[config.mk]
export PLATFORM = ihp-sg13g2
export DESIGN_NAME = gcd_batch_seq_flat
export DESIGN_NICKNAME = d
export VERILOG_FILES = /design/src/rtl/gcd_batch_seq_if.sv /design/src/rtl/gcd_batch_seq.sv /design/src/flat_wrapper.sv
export SDC_FILE = /design/constraint.sdc
export NUM_CORES = 1
export LEC_CHECK = 0
export ABC_AREA = 1
export BUFFER_PORTS_ARGS = -buffer_cell sg13g2_buf_2
export CAP_MARGIN = 20
export CELL_PAD_IN_SITES_DETAIL_PLACEMENT = 0
export CELL_PAD_IN_SITES_GLOBAL_PLACEMENT = 2
export CORE_UTILIZATION = 39
export DETAILED_ROUTE_END_ITERATION = 12
export MAX_ROUTING_LAYER = Metal4
export PLACE_DENSITY = 0.84
export RECOVER_POWER = 25
export SKIP_CTS_REPAIR_TIMING = 1
export SKIP_LAST_GASP = 1
export SYNTH_ARGS = -nofsm -noshare
export SYNTH_HDL_FRONTEND = slang
export SYNTH_SLANG_ARGS = --single-unit
[constraint.sdc]
create_clock -name clk -period 2.4 [get_ports clk]
set_clock_uncertainty 0.1 [all_clocks]
set_input_delay 0.12 -clock clk [delete_from_list [all_inputs] [get_ports clk]]
set_output_delay 0.12 -clock clk [all_outputs]
set_load 0.02 [all_outputs]
[src/rtl/gcd_batch_seq_if.sv]
// gcd_batch_seq_if - bundles every non-clock/reset signal of gcd_batch_seq.
//   start                       batch request
//   mem_ena/mem_addr/mem_dout   block-memory read port
//   gcd_a/gcd_b/gcd_start       request to the external GCD core
//   gcd_done/gcd_result         reply from the GCD core
//   spi_data/spi_valid/spi_ready result stream to the SPI serializer
//   busy/done/pair_cnt          batch status
// slave  : the sequencer side (gcd_batch_seq)
// master : the environment side (memory, GCD core, serializer, controller)
interface gcd_batch_seq_if #(
  parameter int DATA_W = 8,
  parameter int ADDR_W = 5
);
  logic              start;
  logic              mem_ena;
  logic [ADDR_W-1:0] mem_addr;
  logic [DATA_W-1:0] mem_dout;
  logic [DATA_W-1:0] gcd_a;
  logic [DATA_W-1:0] gcd_b;
  logic              gcd_start;
  logic              gcd_done;
  logic [DATA_W-1:0] gcd_result;
  logic [DATA_W-1:0] spi_data;
  logic              spi_valid;
  logic              spi_ready;
  logic              busy;
  logic              done;
  logic [ADDR_W-1:0] pair_cnt;

  modport slave (
    input  start, mem_dout, gcd_done, gcd_result, spi_ready,
    output mem_ena, mem_addr, gcd_a, gcd_b, gcd_start,
           spi_data, spi_valid, busy, done, pair_cnt
  );

  modport master (
    output start, mem_dout, gcd_done, gcd_result, spi_ready,
    input  mem_ena, mem_addr, gcd_a, gcd_b, gcd_start,
           spi_data, spi_valid, busy, done, pair_cnt
  );
endinterface

[src/rtl/gcd_batch_seq.sv]
// gcd_batch_seq - reads NUM_PAIRS operand pairs from block memory
// (A at 2k, B at 2k+1), computes gcd(A,B) through an external core
// (or directly as A|B when an operand is zero), and queues the results
// in a small FIFO that streams to an SPI serializer.
// Ports:
//   clk   system clock
//   rst_n asynchronous active-low reset
//   bus   gcd_batch_seq_if.slave (memory, GCD core, SPI stream, status)
module gcd_batch_seq #(
  parameter int DATA_W     = 8,
  parameter int ADDR_W     = 5,
  parameter int NUM_PAIRS  = 16,
  parameter int FIFO_DEPTH = 4
) (
  input  logic           clk,
  input  logic           rst_n,
  gcd_batch_seq_if.slave bus
);

  localparam int PTR_W = (FIFO_DEPTH > 1) ? $clog2(FIFO_DEPTH) : 1;
  localparam int CNT_W = $clog2(FIFO_DEPTH + 1);
  localparam logic [ADDR_W-1:0] K_ONE    = ADDR_W'(1);
  localparam logic [ADDR_W-1:0] K_LAST   = ADDR_W'(NUM_PAIRS - 1);
  localparam logic [PTR_W-1:0]  PTR_ONE  = PTR_W'(1);
  localparam logic [PTR_W-1:0]  PTR_LAST = PTR_W'(FIFO_DEPTH - 1);
  localparam logic [CNT_W-1:0]  CNT_ONE  = CNT_W'(1);
  localparam logic [CNT_W-1:0]  CNT_FULL = CNT_W'(FIFO_DEPTH);

  typedef enum logic [3:0] {
    IDLE, RD_A, WAIT_A, RD_B, WAIT_B, LAUNCH, WAIT_GCD, PUSH, DRAIN
  } state_t;

  state_t            r_state;
  state_t            w_state_nxt;
  logic [ADDR_W-1:0] r_k;
  logic [DATA_W-1:0] r_a;
  logic [DATA_W-1:0] r_b;
  logic [DATA_W-1:0] r_res;
  logic              r_done;

  logic [DATA_W-1:0] r_fifo [FIFO_DEPTH];
  logic [PTR_W-1:0]  r_wr_ptr;
  logic [PTR_W-1:0]  r_rd_ptr;
  logic [CNT_W-1:0]  r_count;

  logic w_empty;
  logic w_full;
  logic w_push;
  logic w_pop;
  logic w_zero_op;

  // Fullness is taken from the registered count, so a same-cycle pop never frees room for a push.
  assign w_empty   = (r_count == {CNT_W{1'b0}});
  assign w_full    = (r_count == CNT_FULL);
  assign w_push    = (r_state == PUSH) && !w_full;
  assign w_pop     = !w_empty && bus.spi_ready;
  // B is still on mem_dout in WAIT_B; it is not yet in r_b.
  assign w_zero_op = (r_a == {DATA_W{1'b0}}) || (bus.mem_dout == {DATA_W{1'b0}});

  assign bus.mem_ena   = (r_state == RD_A) || (r_state == RD_B);
  assign bus.mem_addr  = bus.mem_ena ? {r_k[ADDR_W-2:0], (r_state == RD_B)} : {ADDR_W{1'b0}};
  assign bus.gcd_a     = r_a;
  assign bus.gcd_b     = r_b;
  assign bus.gcd_start = (r_state == LAUNCH);
  assign bus.busy      = (r_state != IDLE);
  assign bus.done      = r_done;
  assign bus.pair_cnt  = r_k;
  assign bus.spi_valid = !w_empty;
  assign bus.spi_data  = w_empty ? {DATA_W{1'b0}} : r_fifo[r_rd_ptr];

  // FSM state register.
  always_ff @(posedge clk or negedge rst_n) begin
    if (!rst_n) begin
      r_state <= IDLE;
    end else begin
      r_state <= w_state_nxt;
    end
  end

  // FSM next-state decode.
  always_comb begin
    w_state_nxt = r_state;
    case (r_state)
      IDLE:     w_state_nxt = bus.start ? RD_A : IDLE;
      RD_A:     w_state_nxt = WAIT_A;
      WAIT_A:   w_state_nxt = RD_B;
      RD_B:     w_state_nxt = WAIT_B;
      WAIT_B:   w_state_nxt = w_zero_op ? PUSH : LAUNCH;
      LAUNCH:   w_state_nxt = WAIT_GCD;
      WAIT_GCD: w_state_nxt = bus.gcd_done ? PUSH : WAIT_GCD;
      PUSH: begin
        if (w_full) begin
          w_state_nxt = PUSH;
        end else if (r_k == K_LAST) begin
          w_state_nxt = DRAIN;
        end else begin
          w_state_nxt = RD_A;
        end
      end
      DRAIN:    w_state_nxt = w_empty ? IDLE : DRAIN;
      default:  w_state_nxt = IDLE;
    endcase
  end

  // Pair index, operand latches, result capture and the batch-complete pulse.
  always_ff @(posedge clk or negedge rst_n) begin
    if (!rst_n) begin
      r_k    <= {ADDR_W{1'b0}};
      r_a    <= {DATA_W{1'b0}};
      r_b    <= {DATA_W{1'b0}};
      r_res  <= {DATA_W{1'b0}};
      r_done <= 1'b0;
    end else begin
      r_done <= (r_state == DRAIN) && w_empty;
      case (r_state)
        IDLE: begin
          if (bus.start) begin
            r_k <= {ADDR_W{1'b0}};
          end
        end
        WAIT_A: r_a <= bus.mem_dout;
        WAIT_B: begin
          r_b <= bus.mem_dout;
          // gcd(x,0) = x and gcd(0,0) = 0, both equal to A|B.
          if (w_zero_op) begin
            r_res <= r_a | bus.mem_dout;
          end
        end
        WAIT_GCD: begin
          if (bus.gcd_done) begin
            r_res <= bus.gcd_result;
          end
        end
        PUSH: begin
          if (w_push) begin
            r_k <= r_k + K_ONE;
          end
        end
        default: ;
      endcase
    end
  end

  // FIFO pointers and occupancy; drains in every FSM state.
  always_ff @(posedge clk or negedge rst_n) begin
    if (!rst_n) begin
      r_wr_ptr <= {PTR_W{1'b0}};
      r_rd_ptr <= {PTR_W{1'b0}};
      r_count  <= {CNT_W{1'b0}};
    end else begin
      if (w_push) begin
        r_wr_ptr <= (r_wr_ptr == PTR_LAST) ? {PTR_W{1'b0}} : r_wr_ptr + PTR_ONE;
      end
      if (w_pop) begin
        r_rd_ptr <= (r_rd_ptr == PTR_LAST) ? {PTR_W{1'b0}} : r_rd_ptr + PTR_ONE;
      end
      case ({w_push, w_pop})
        2'b10:   r_count <= r_count + CNT_ONE;
        2'b01:   r_count <= r_count - CNT_ONE;
        default: r_count <= r_count;
      endcase
    end
  end

  // FIFO storage; contents are only visible through the counted pointers.
  always_ff @(posedge clk) begin
    if (w_push) begin
      r_fifo[r_wr_ptr] <= r_res;
    end
  end

endmodule

[src/flat_wrapper.sv]
// flat-port wrapper written by rule: the top's interface ports become plain ports
module gcd_batch_seq_flat 
#(
  parameter int DATA_W     = 8,
  parameter int ADDR_W     = 5,
  parameter int NUM_PAIRS  = 16,
  parameter int FIFO_DEPTH = 4
)
  (clk, rst_n, bus_start, bus_mem_dout, bus_gcd_done, bus_gcd_result, bus_spi_ready, bus_mem_ena, bus_mem_addr, bus_gcd_a, bus_gcd_b, bus_gcd_start, bus_spi_data, bus_spi_valid, bus_busy, bus_done, bus_pair_cnt);
  gcd_batch_seq_if #(.DATA_W(DATA_W), .ADDR_W(ADDR_W)) bus_i ();
  input  logic clk;
  input  logic rst_n;
  input wire logic [$bits(bus_i.start)-1:0] bus_start;
  input wire logic [$bits(bus_i.mem_dout)-1:0] bus_mem_dout;
  input wire logic [$bits(bus_i.gcd_done)-1:0] bus_gcd_done;
  input wire logic [$bits(bus_i.gcd_result)-1:0] bus_gcd_result;
  input wire logic [$bits(bus_i.spi_ready)-1:0] bus_spi_ready;
  output wire logic [$bits(bus_i.mem_ena)-1:0] bus_mem_ena;
  output wire logic [$bits(bus_i.mem_addr)-1:0] bus_mem_addr;
  output wire logic [$bits(bus_i.gcd_a)-1:0] bus_gcd_a;
  output wire logic [$bits(bus_i.gcd_b)-1:0] bus_gcd_b;
  output wire logic [$bits(bus_i.gcd_start)-1:0] bus_gcd_start;
  output wire logic [$bits(bus_i.spi_data)-1:0] bus_spi_data;
  output wire logic [$bits(bus_i.spi_valid)-1:0] bus_spi_valid;
  output wire logic [$bits(bus_i.busy)-1:0] bus_busy;
  output wire logic [$bits(bus_i.done)-1:0] bus_done;
  output wire logic [$bits(bus_i.pair_cnt)-1:0] bus_pair_cnt;
  assign bus_i.start = bus_start;
  assign bus_i.mem_dout = bus_mem_dout;
  assign bus_i.gcd_done = bus_gcd_done;
  assign bus_i.gcd_result = bus_gcd_result;
  assign bus_i.spi_ready = bus_spi_ready;
  assign bus_mem_ena = bus_i.mem_ena;
  assign bus_mem_addr = bus_i.mem_addr;
  assign bus_gcd_a = bus_i.gcd_a;
  assign bus_gcd_b = bus_i.gcd_b;
  assign bus_gcd_start = bus_i.gcd_start;
  assign bus_spi_data = bus_i.spi_data;
  assign bus_spi_valid = bus_i.spi_valid;
  assign bus_busy = bus_i.busy;
  assign bus_done = bus_i.done;
  assign bus_pair_cnt = bus_i.pair_cnt;
  gcd_batch_seq #(.DATA_W(DATA_W), .ADDR_W(ADDR_W), .NUM_PAIRS(NUM_PAIRS), .FIFO_DEPTH(FIFO_DEPTH)) u_core (.clk(clk), .rst_n(rst_n), .bus(bus_i));
endmodule
### Yosys cells after proc, flatten, opt, wreduce, memory -nomap -nowiden

Memories as Yosys holds them, arrays and structs flattened.
Index checks and enable logic that the tools add are counted.

* $add $sub $neg: 5
* equal/unequal tests: 18
* muxes and demuxes: 20
* bitwise operators: 1
* reduce and logical (&&, ||, !) cells: 17

Operators with widths (count)
* $pmux 4 s9: 1
* $mux 8: 3
* $eq 4x3->1 const B: 4
* $logic_not 8->1: 2
* $pmux 8 s2: 1
* $mux 5: 3
* $mux 4: 3
* $pmux 5 s2: 1
* $eq 4x2->1 const B: 2
* $or 8x8->8: 1
* $eq 2x2->1 const B: 3
* $mux 2: 3
* $pmux 3 s2: 1
* $reduce_and 3->1: 2
* $reduce_bool 2->1: 3
* $add 5x1->5 const B: 1
* $eq 5x4->1 const B: 1
* $add 2x1->2 const B: 2
* $eq 4x1->1 const B: 1
* $eq 4x4->1 const B: 1
* $logic_not 4->1: 1
* $mux 1: 4
* $ne 2x1->1 const B: 2
* $ne 2x2->1 const B: 2
* 9 further kinds: 13

* word-level logic and storage cells: 71
* bits in writable memories: 32
* output and inout port bits: 39
* memories: 1
* input bits: 21
* flip-flop bits (word level): 41

Memory list
* u_core.r_fifo: words 4, bits a word 8, rd ports 1, clocked after memory_dff 0, wr ports 1, RTL line gcd_batch_seq.sv:41 `logic [DATA_W-1:0] r_fifo [FIFO_DEPTH];`

### Depth between registers and ports, before layout

Gate-level depths: netlist (run 1).

* depth after elaboration: 5
* gate-level depth with buffers: 10
* mapped depth without buffers: 9

### Worst setup path after synthesis (run 1)

Ideal clock, no wire load.

* path type: reg2reg
* start point: register u_core.r_state[0]
* end point: memory u_core.r_fifo[1][0]
* required time: 2.173 ns
* path buffers: 1
* stages on the path, launching flop included: 8
* library setup time: 0.127 ns
* arrival: 0.918 ns
* clock period less this slack: 1.144 ns
* slack: 1.256 ns
* cell sequence: dfrbpq_1 > nand3_1 > nor2_2 > nand2_2 > nor2_2 > nand2_2 > buf_8 > o21ai_1

* word-level cells in the longest chain between the ends: 4

RTL lines
* from (decl): RTL line gcd_batch_seq.sv:33 `state_t r_state;`
* from (signal assigned): RTL line gcd_batch_seq.sv:76 `r_state <= w_state_nxt;`
* $eq 4x3->1: RTL line gcd_batch_seq.sv:55 `assign w_push = (r_state == PUSH) && !w_full;`
* $logic_and 1x1->1: RTL line gcd_batch_seq.sv:55
* $mux 1: RTL line gcd_batch_seq.sv:167 `if (w_push) begin`
* $mux 1 (implied by the code): RTL line gcd_batch_seq.sv:168 `r_fifo[r_wr_ptr] <= r_res;`
* to (decl): RTL line gcd_batch_seq.sv:41

Every way passes these cells.

### Worst setup path in the final report (run 1)

* start point: register u_core.r_state[1]
* end point: register u_core.r_res[1]

* word-level cells in the longest chain between the ends: 3
* elaborated cells on any way between the ends: 7
* those cells by class: 4 x eq/ne; 1 x mux; 2 x reduce/logical

RTL lines
* $eq 4x3->1: RTL line gcd_batch_seq.sv:115 `case (r_state)`
* $ne 2x1->1 (no source line) (tied with other cells)
* $reduce_and 3->1 (no source line)
* to (signal assigned): RTL line gcd_batch_seq.sv:111 `r_res <= {DATA_W{1'b0}};`
* to (signal assigned): RTL line gcd_batch_seq.sv:126 `r_res <= r_a | bus.mem_dout;`
* to (signal assigned): RTL line gcd_batch_seq.sv:131 `r_res <= bus.gcd_result;`
* to (decl): RTL line gcd_batch_seq.sv:38 `logic [DATA_W-1:0] r_res;`

Parallel ways exist; a longest one is shown, timed or not.
A chain may end at the register's enable or synchronous reset.

==> results of run 1 <==
[metal layers]
layer	vias up	wire length [um]	track usage (%)
Metal2	1329	6886	16.40
Metal1	1676	-	-
Metal3	31	5610	10.92
Metal4	0	138	0
Metal5	-	0	-
[area by class of cell]
cell class | instances | area (sq um)
clock buffers | 17 | 391.9
clock inverters | 7 | 38.10
fillers | 965 | 7989
inverters | 52 | 284.9
multi-input cells | 283 | 2433
flip-flops and latches | 73 | 3576
tie cells | 32 | 232.2
repair buffers | 108 | 1041
[worst max path at each step]
stage	from	depth (start not counted)	slack [ns]	end
floorplan	u_core.r_state[0]	7	1.26	u_core.r_fifo[1][0]
global placement	u_core.r_state[2]	7	0.98	u_core.r_fifo[0][0]
detailed placement	u_core.r_state[2]	7	0.97	u_core.r_fifo[0][0]
CTS	u_core.r_rd_ptr[0]	7	0.83	bus_spi_data[6]
global route	u_core.r_state[0]	8	0.60	u_core.r_res[1]
finish	u_core.r_state[1]	10	0.77	u_core.r_res[1]
[critical path, stage by stage, from the launching register on]
cell and delay (ns):
dfrbpq_1 0.21, inv_1 0.10, nor2_1 0.12, nand2_2 0.11, inv_1 0.07, nand2_2 0.09, buf_1 0.15, nand2_2 0.11
nand2_1 0.06, nand2_1 0.03, dlygate4sd3_1 0.36
[registers in the layout, indices dropped and copies added, names as in the netlist]
name                 flops
u_core.r_fifo           32
u_core.bus.gcd_a         8
u_core.bus.gcd_b         8
u_core.r_res             8
u_core.bus.pair_cnt      5
u_core.r_state           4
u_core.r_count           3
u_core.r_rd_ptr          2
u_core.r_wr_ptr          2
u_core.bus.done          1
[cell usage in the layout, fill, tap and decap left out]
cell	n
a21oi_1	20
a22oi_1	1
and2_1	1
and3_1	1
buf_1	42
buf_2	47
buf_4	1
buf_8	16
dfrbpq_1	73
dlygate4sd3_1	19
inv_1	58
inv_2	1
nand2_1	92
nand2_2	7
nand2b_1	20
nand3_1	28
nand3b_1	2
nand4_1	1
nor2_1	23
nor2_2	3
nor2b_1	1
nor2b_2	1
o21ai_1	75
tiehi	32
xnor2_1	6
xor2_1	1
[power by group]
group / internal, W / switching [W]
sequential: 0.00236 / 0.000202
clock: 0.000511 / 0.000330
combinational: 0.000573 / 0.000923
[cells by family after synthesis]
| family | after synthesis | synth area share [%] |
|---|---|---|
| XOR/XNOR | 7 | 1.574 |
| flip-flops | 73 | 55.41 |
| AO/OA/AOI/OAI | 96 | 13.52 |
| AND/OR/NAND/NOR | 180 | 22.60 |
| other | 1 | 0.1125 |
| buffers and inverters | 66 | 6.775 |
[through the flow]
step / cells / total power [W] / util, %
2_1_floorplan: 454 / 0.003522 / -
3_3_place_gp: 529 / 0.004076 / 45.53
3_5_place_dp: 529 / 0.004091 / 45.53
4_1_cts: 553 / 0.004942 / 48.22
5_1_grt: 572 / 0.005220 / 50.03
6_report: 572 / 0.004900 / 50.03
==> impl_metrics.csv, run 1 <==
group,metric,value,unit
status,outcome,"finished, violations left",
status,violations,"hold timing, fanout limit",
synthesis,avgSynthCellArea,15.26,sq um
floorplan,fp.coreArea,15990,sq um
sta,tns,0,ns
synthesis,yosysTopAreaCell,"dfrbpq_1",
synthesis,synth_area_leaders,"dfrbpq_1, o21ai_1, nand2_1",
drt,dr.pass1.iters,4,
floorplan,nWellTaps,0,
grt,grt_max_degree,17,
synthesis,synth-seq-cells,73,
sta,fin_ws,0.7655,ns
drt,ant_nets,0,
clock_tree,clk_pin_slew,0.03,ns
synthesis,yosysMostFrequentCell,"nand2_1",
floorplan,core.rowCount,33,
placed_design,dpl_cell_area,7279,sq um
floorplan,ios,60,
worst_setup_path,worst_setup_path_end_kind,"register",
drt,wl_per_cell,22.09,um
placed_design,hpwl,9.885,mm
synthesis,synth_top_area_share,55.41,%
synthesis,synth_warnings,1,
clock_tree,htreeDepth,4,
pwr,p_per_area,612.7,nW/um^2
final_layout,nNetsFinal,588,
sta,fmax,0.6118,GHz
final_layout,stdcell_area,7998,sq um
sta,tightest_slew,0.2492,ns
placed_design,gp_congestion,0.6535,
synthesis,netlist_top_cells_count,"nand2_1, o21ai_1, dfrbpq_1",
clock_tree,cts_root_buffer,"buf_4",
sta,rsz0062_at_grt,"false",
worst_hold_path,hold_class,"in -> reg",
sta,final-max-slew-violation-count,0,
worst_setup_path,ff2ff_path_depth,10,
drt,vias,3036,
drt,routed_wl,12.64,mm
synthesis,seq_area_frac_synth,55.41,%
sta,period_needed,1.635,ns
clock_tree,clockBufferDepth,2,
worst_setup_path,r2r-end,"u_core.r_res[1]",
placed_design,io_buffers,59,
worst_hold_path,min-delay-start,"bus_gcd_done",
sta,whs,-0.02137,ns
drt,drt_iter0_drc,166,
final_layout,antenna_cells,0,
final_layout,area_growth,23.92,%
floorplan,die_w,163.6,um
grt,track_usage,9.269,%
clock_tree,clock_sinks,73,
worst_hold_path,holdPathEnd,"u_core.r_res[4]",
flow_run,cap_violations,0,
grt,grt.overflow.total,0,
sta,finalCritPeriodShare,68.11,%
clock_tree,clock_latency,0.33,ns
synthesis,ys_types,25,
worst_setup_path,startpoint_type,"register",
grt,antenna_found_initial,0,
synthesis,syn_inst,423,
placed_design,dp_worst_setup_slack,0.9697,ns
worst_setup_path,crit_type,"reg -> reg",
pwr,p_leak,539.0,nW
clock_tree,cts_tree,"done",
floorplan,die_h,163.6,um
drt,drc_errors,0,
drt,vias_per_cell,5.308,
clock_tree,cts_buffers,17,
grt,grt_pass1_vias,3191,
pwr,irDropWorstVdd,4187,uV
worst_setup_path,path_max_fanout,8,
sta,drv_fanout,1,
worst_setup_path,crit_required,2.52,ns
worst_setup_path,worst-r2r-setup-slack,0.77,ns
final_layout,layout-drive-gt1-share,13.29,%
synthesis,netlist_area,6454,sq um
sta,maxSlewHeadroom,90.06,%
worst_setup_path,arrival,1.75,ns
floorplan,start_util,40.37,%
worst_hold_path,hold_depth,4,
grt,grt_pass1_wl,19.86,mm
floorplan,die_area,26780,sq um
sta,finalSetupViolCount,0,
sta,hold_viol,1,
synthesis,synth_flop_cell,"dfrbpq_1",
worst_setup_path,r2r-start,"u_core.r_state[1]",
Note: power is estimated with default switching activity, not from simulation.
==> run 2: changes to the inputs <==
Settings changed: CORE_UTILIZATION 39 to 33, PLACE_DENSITY 0.84 to 0.75.
Clock period 2.4 ns to 1.45 ns, I/O delays scaled along.
==> impl_metrics.csv, run 2 (synthesis gave the netlist of run 1 again) <==
group,metric,value,unit
pwr,pwr-share-clk,25.9,%
worst_setup_path,arrival,1.18,ns
floorplan,core.rowCount,36,
clock_tree,clock_sinks,73,
final_layout,fillCellCount,1176,
grt,grt_pass1_wl,20.12,mm
placed_design,io_buffers,59,
final_layout,layout_commonest_cell,"nand2_1",
worst_setup_path,critPathMostFrequentCell,"buf_2",
final_layout,largest_register_ffs,32,
pwr,seqPwrFrac,46.9,%
drt,ant_nets,0,
sta,tightest_slew,0.2570,ns
floorplan,die_w,174.8,um
worst_setup_path,crit_path_top_delay_cell,"dfrbpq_1",
flow_run,cap_violations,0,
drt,metal4_length,238,um
pwr,p_per_area,1077,nW/um^2
floorplan,fp.coreArea,18940,sq um
placed_design,hpwl,10.21,mm
sta,fmax,0.7381,GHz
final_layout,antenna_cells,0,
worst_setup_path,startpoint_type,"register",
grt,grt_max_degree,17,
placed_design,dp_cells,534,
sta,drv_fanout,1,
pwr,p_sw,0.002568,W
floorplan,die_h,174.8,um
placed_design,gp_congestion,0.6588,
final_layout,nNetsFinal,600,
pwr,p_leak,703.8,nW
sta,finalCritPeriodShare,93.44,%
clock_tree,clockBufferDepth,2,
sta,period_needed,1.355,ns
floorplan,ios,60,
grt,grt_pass1_vias,3234,
clock_tree,clock_latency,0.29,ns
pwr,combPwrFrac,27.2,%
pwr,power,0.009086,W
worst_setup_path,crit_required,1.28,ns
sta,hold_viol,1,
floorplan,start_util,34.07,%
drt,metal3_length,5.920,mm
final_layout,layout-drive-gt1-share,13.01,%
floorplan,die_area,30570,sq um
clock_tree,cts_root_buffer,"buf_8",
grt,grt.overflow.total,0,
drt,dr.pass1.iters,4,
drt,vias,3088,
sta,maxSlewHeadroom,89.75,%
final_layout,final_cell_mix,"nand2_1, o21ai_1, dfrbpq_1, buf_1, inv_1",
pwr,irDropWorstVdd,23590,uV
grt,track_usage,8.164,%
floorplan,nWellTaps,0,
final_layout,ff_latch_area,3576,sq um
worst_setup_path,crit_type,"reg -> out",
status,outcome,"finished, violations left",
worst_setup_path,path_max_fanout,7,
clock_tree,htreeDepth,4,
final_layout,multi_input_comb_area,2444,sq um
clock_tree,clk_pin_slew,0.03,ns
pwr,switching_share,28.26,%
worst_setup_path,worst_setup_path_end_kind,"output port",
final_layout,area_growth,30.67,%
clock_tree,cts_buffers,17,
worst_setup_path,crit_chain,"inv_4 > buf_2 > buf_1 > nand2b_1 > nand3_1 > a21oi_1 > buf_2",
final_layout,utilization,44.52,%
drt,routed_wl,12.98,mm
final_layout,stdcell_count,584,
worst_setup_path,slowest_delay,0.22,ns
clock_tree,cts_tree,"done",
drt,drt_iter0_drc,95,
final_layout,regMostFlops,"u_core.r_fifo",
drt,wl_per_cell,22.23,um
drt,vias_per_cell,5.288,
drt,wl_metal2,6.821,mm
worst_hold_path,hold_class,"in -> reg",
drt,drc_errors,0,
sta,finalSetupViolCount,0,
grt,antenna_found_initial,0,
pwr,p_int,0.006518,W
status,violations,"hold timing, fanout limit",
sta,whs,-0.03236,ns
sta,final-max-slew-violation-count,0,
## run 2: cell types whose count changed in the layout (fill, tap and decap cells not counted), moves of 2 or more
cell	delta
buf_1	+18
buf_16	+16
buf_8	-15
buf_2	-4
dlygate4sd3_1	-2
nand2_1	-2
nand2_2	+2
## run 2: metal layers
layer | global-route usage, % | share of wire (%)
Metal5 | - | 0
Metal2 | 14.21 | 53
Metal3 | 9.786 | 46
Metal4 | 0 | 1.8
## run 2: layout make-up
cell class	instances	area share [%]
Multi-Input combinational cell	283	28.98
Timing Repair Buffer	120	13.08
Clock buffer	17	8.886
Tie cell	32	2.754
Inverter	52	3.442
Clock inverter	7	0.4518
Sequential cell	73	42.41
## run 2: through the flow
stage / setup TNS (ns) / hold slack, ns / setup slack, ns / instance area [sq um]
6_report: 0 / -0.03236 / 0.09509 / 8433
5_1_grt: -0.001467 / 0.008190 / -0.001467 / 8433
4_1_cts: -0.008396 / -0.1048 / -0.005030 / 8114
3_5_place_dp: 0 / 0.1786 / 0.06220 / 7327
3_3_place_gp: 0 / 0.1743 / 0.08109 / 7327
2_1_floorplan: 0 / 0.06951 / 0.3058 / 6679
## run 2: worst max-delay path, delay by kind of cell, from the launching register on
family,cells,cell delay (ns)
buffers and inverters,4,0.40
AOI/OAI and AO/OA,1,0.11
and+or+nand+nor,2,0.15
DFF,1,0.22
## run 2: power groups by stage
stage / sequential, W / clock (W) / combinational [W]
finish: 0.00427 / 0.00235 / 0.00247
global route: 0.00435 / 0.00248 / 0.00280
CTS: 0.00427 / 0.00240 / 0.00251
detailed placement: 0.00429 / 0 / 0.00250
global placement: 0.00428 / 0 / 0.00249
floorplan: 0.00431 / 0 / 0.00152
## run 2: final timing paths
kind	cells past startpoint	slack, ns	to	from
worst max register to register	8	0.13	u_core.r_fifo[3][4]	u_core.r_state[3]
worst max-delay path	7	0.1	bus_spi_data[6]	u_core.r_rd_ptr[0]
max in group asynchronous	4	0.48	u_core.bus.done	rst_n
worst min-delay path	5	-0.03	u_core.r_res[0]	bus_gcd_result[0]
min in group asynchronous	3	0.45	u_core.bus.gcd_a[0]	rst_n
worst min register to register	1	0.18	u_core.r_wr_ptr[0]	u_core.r_wr_ptr[0]
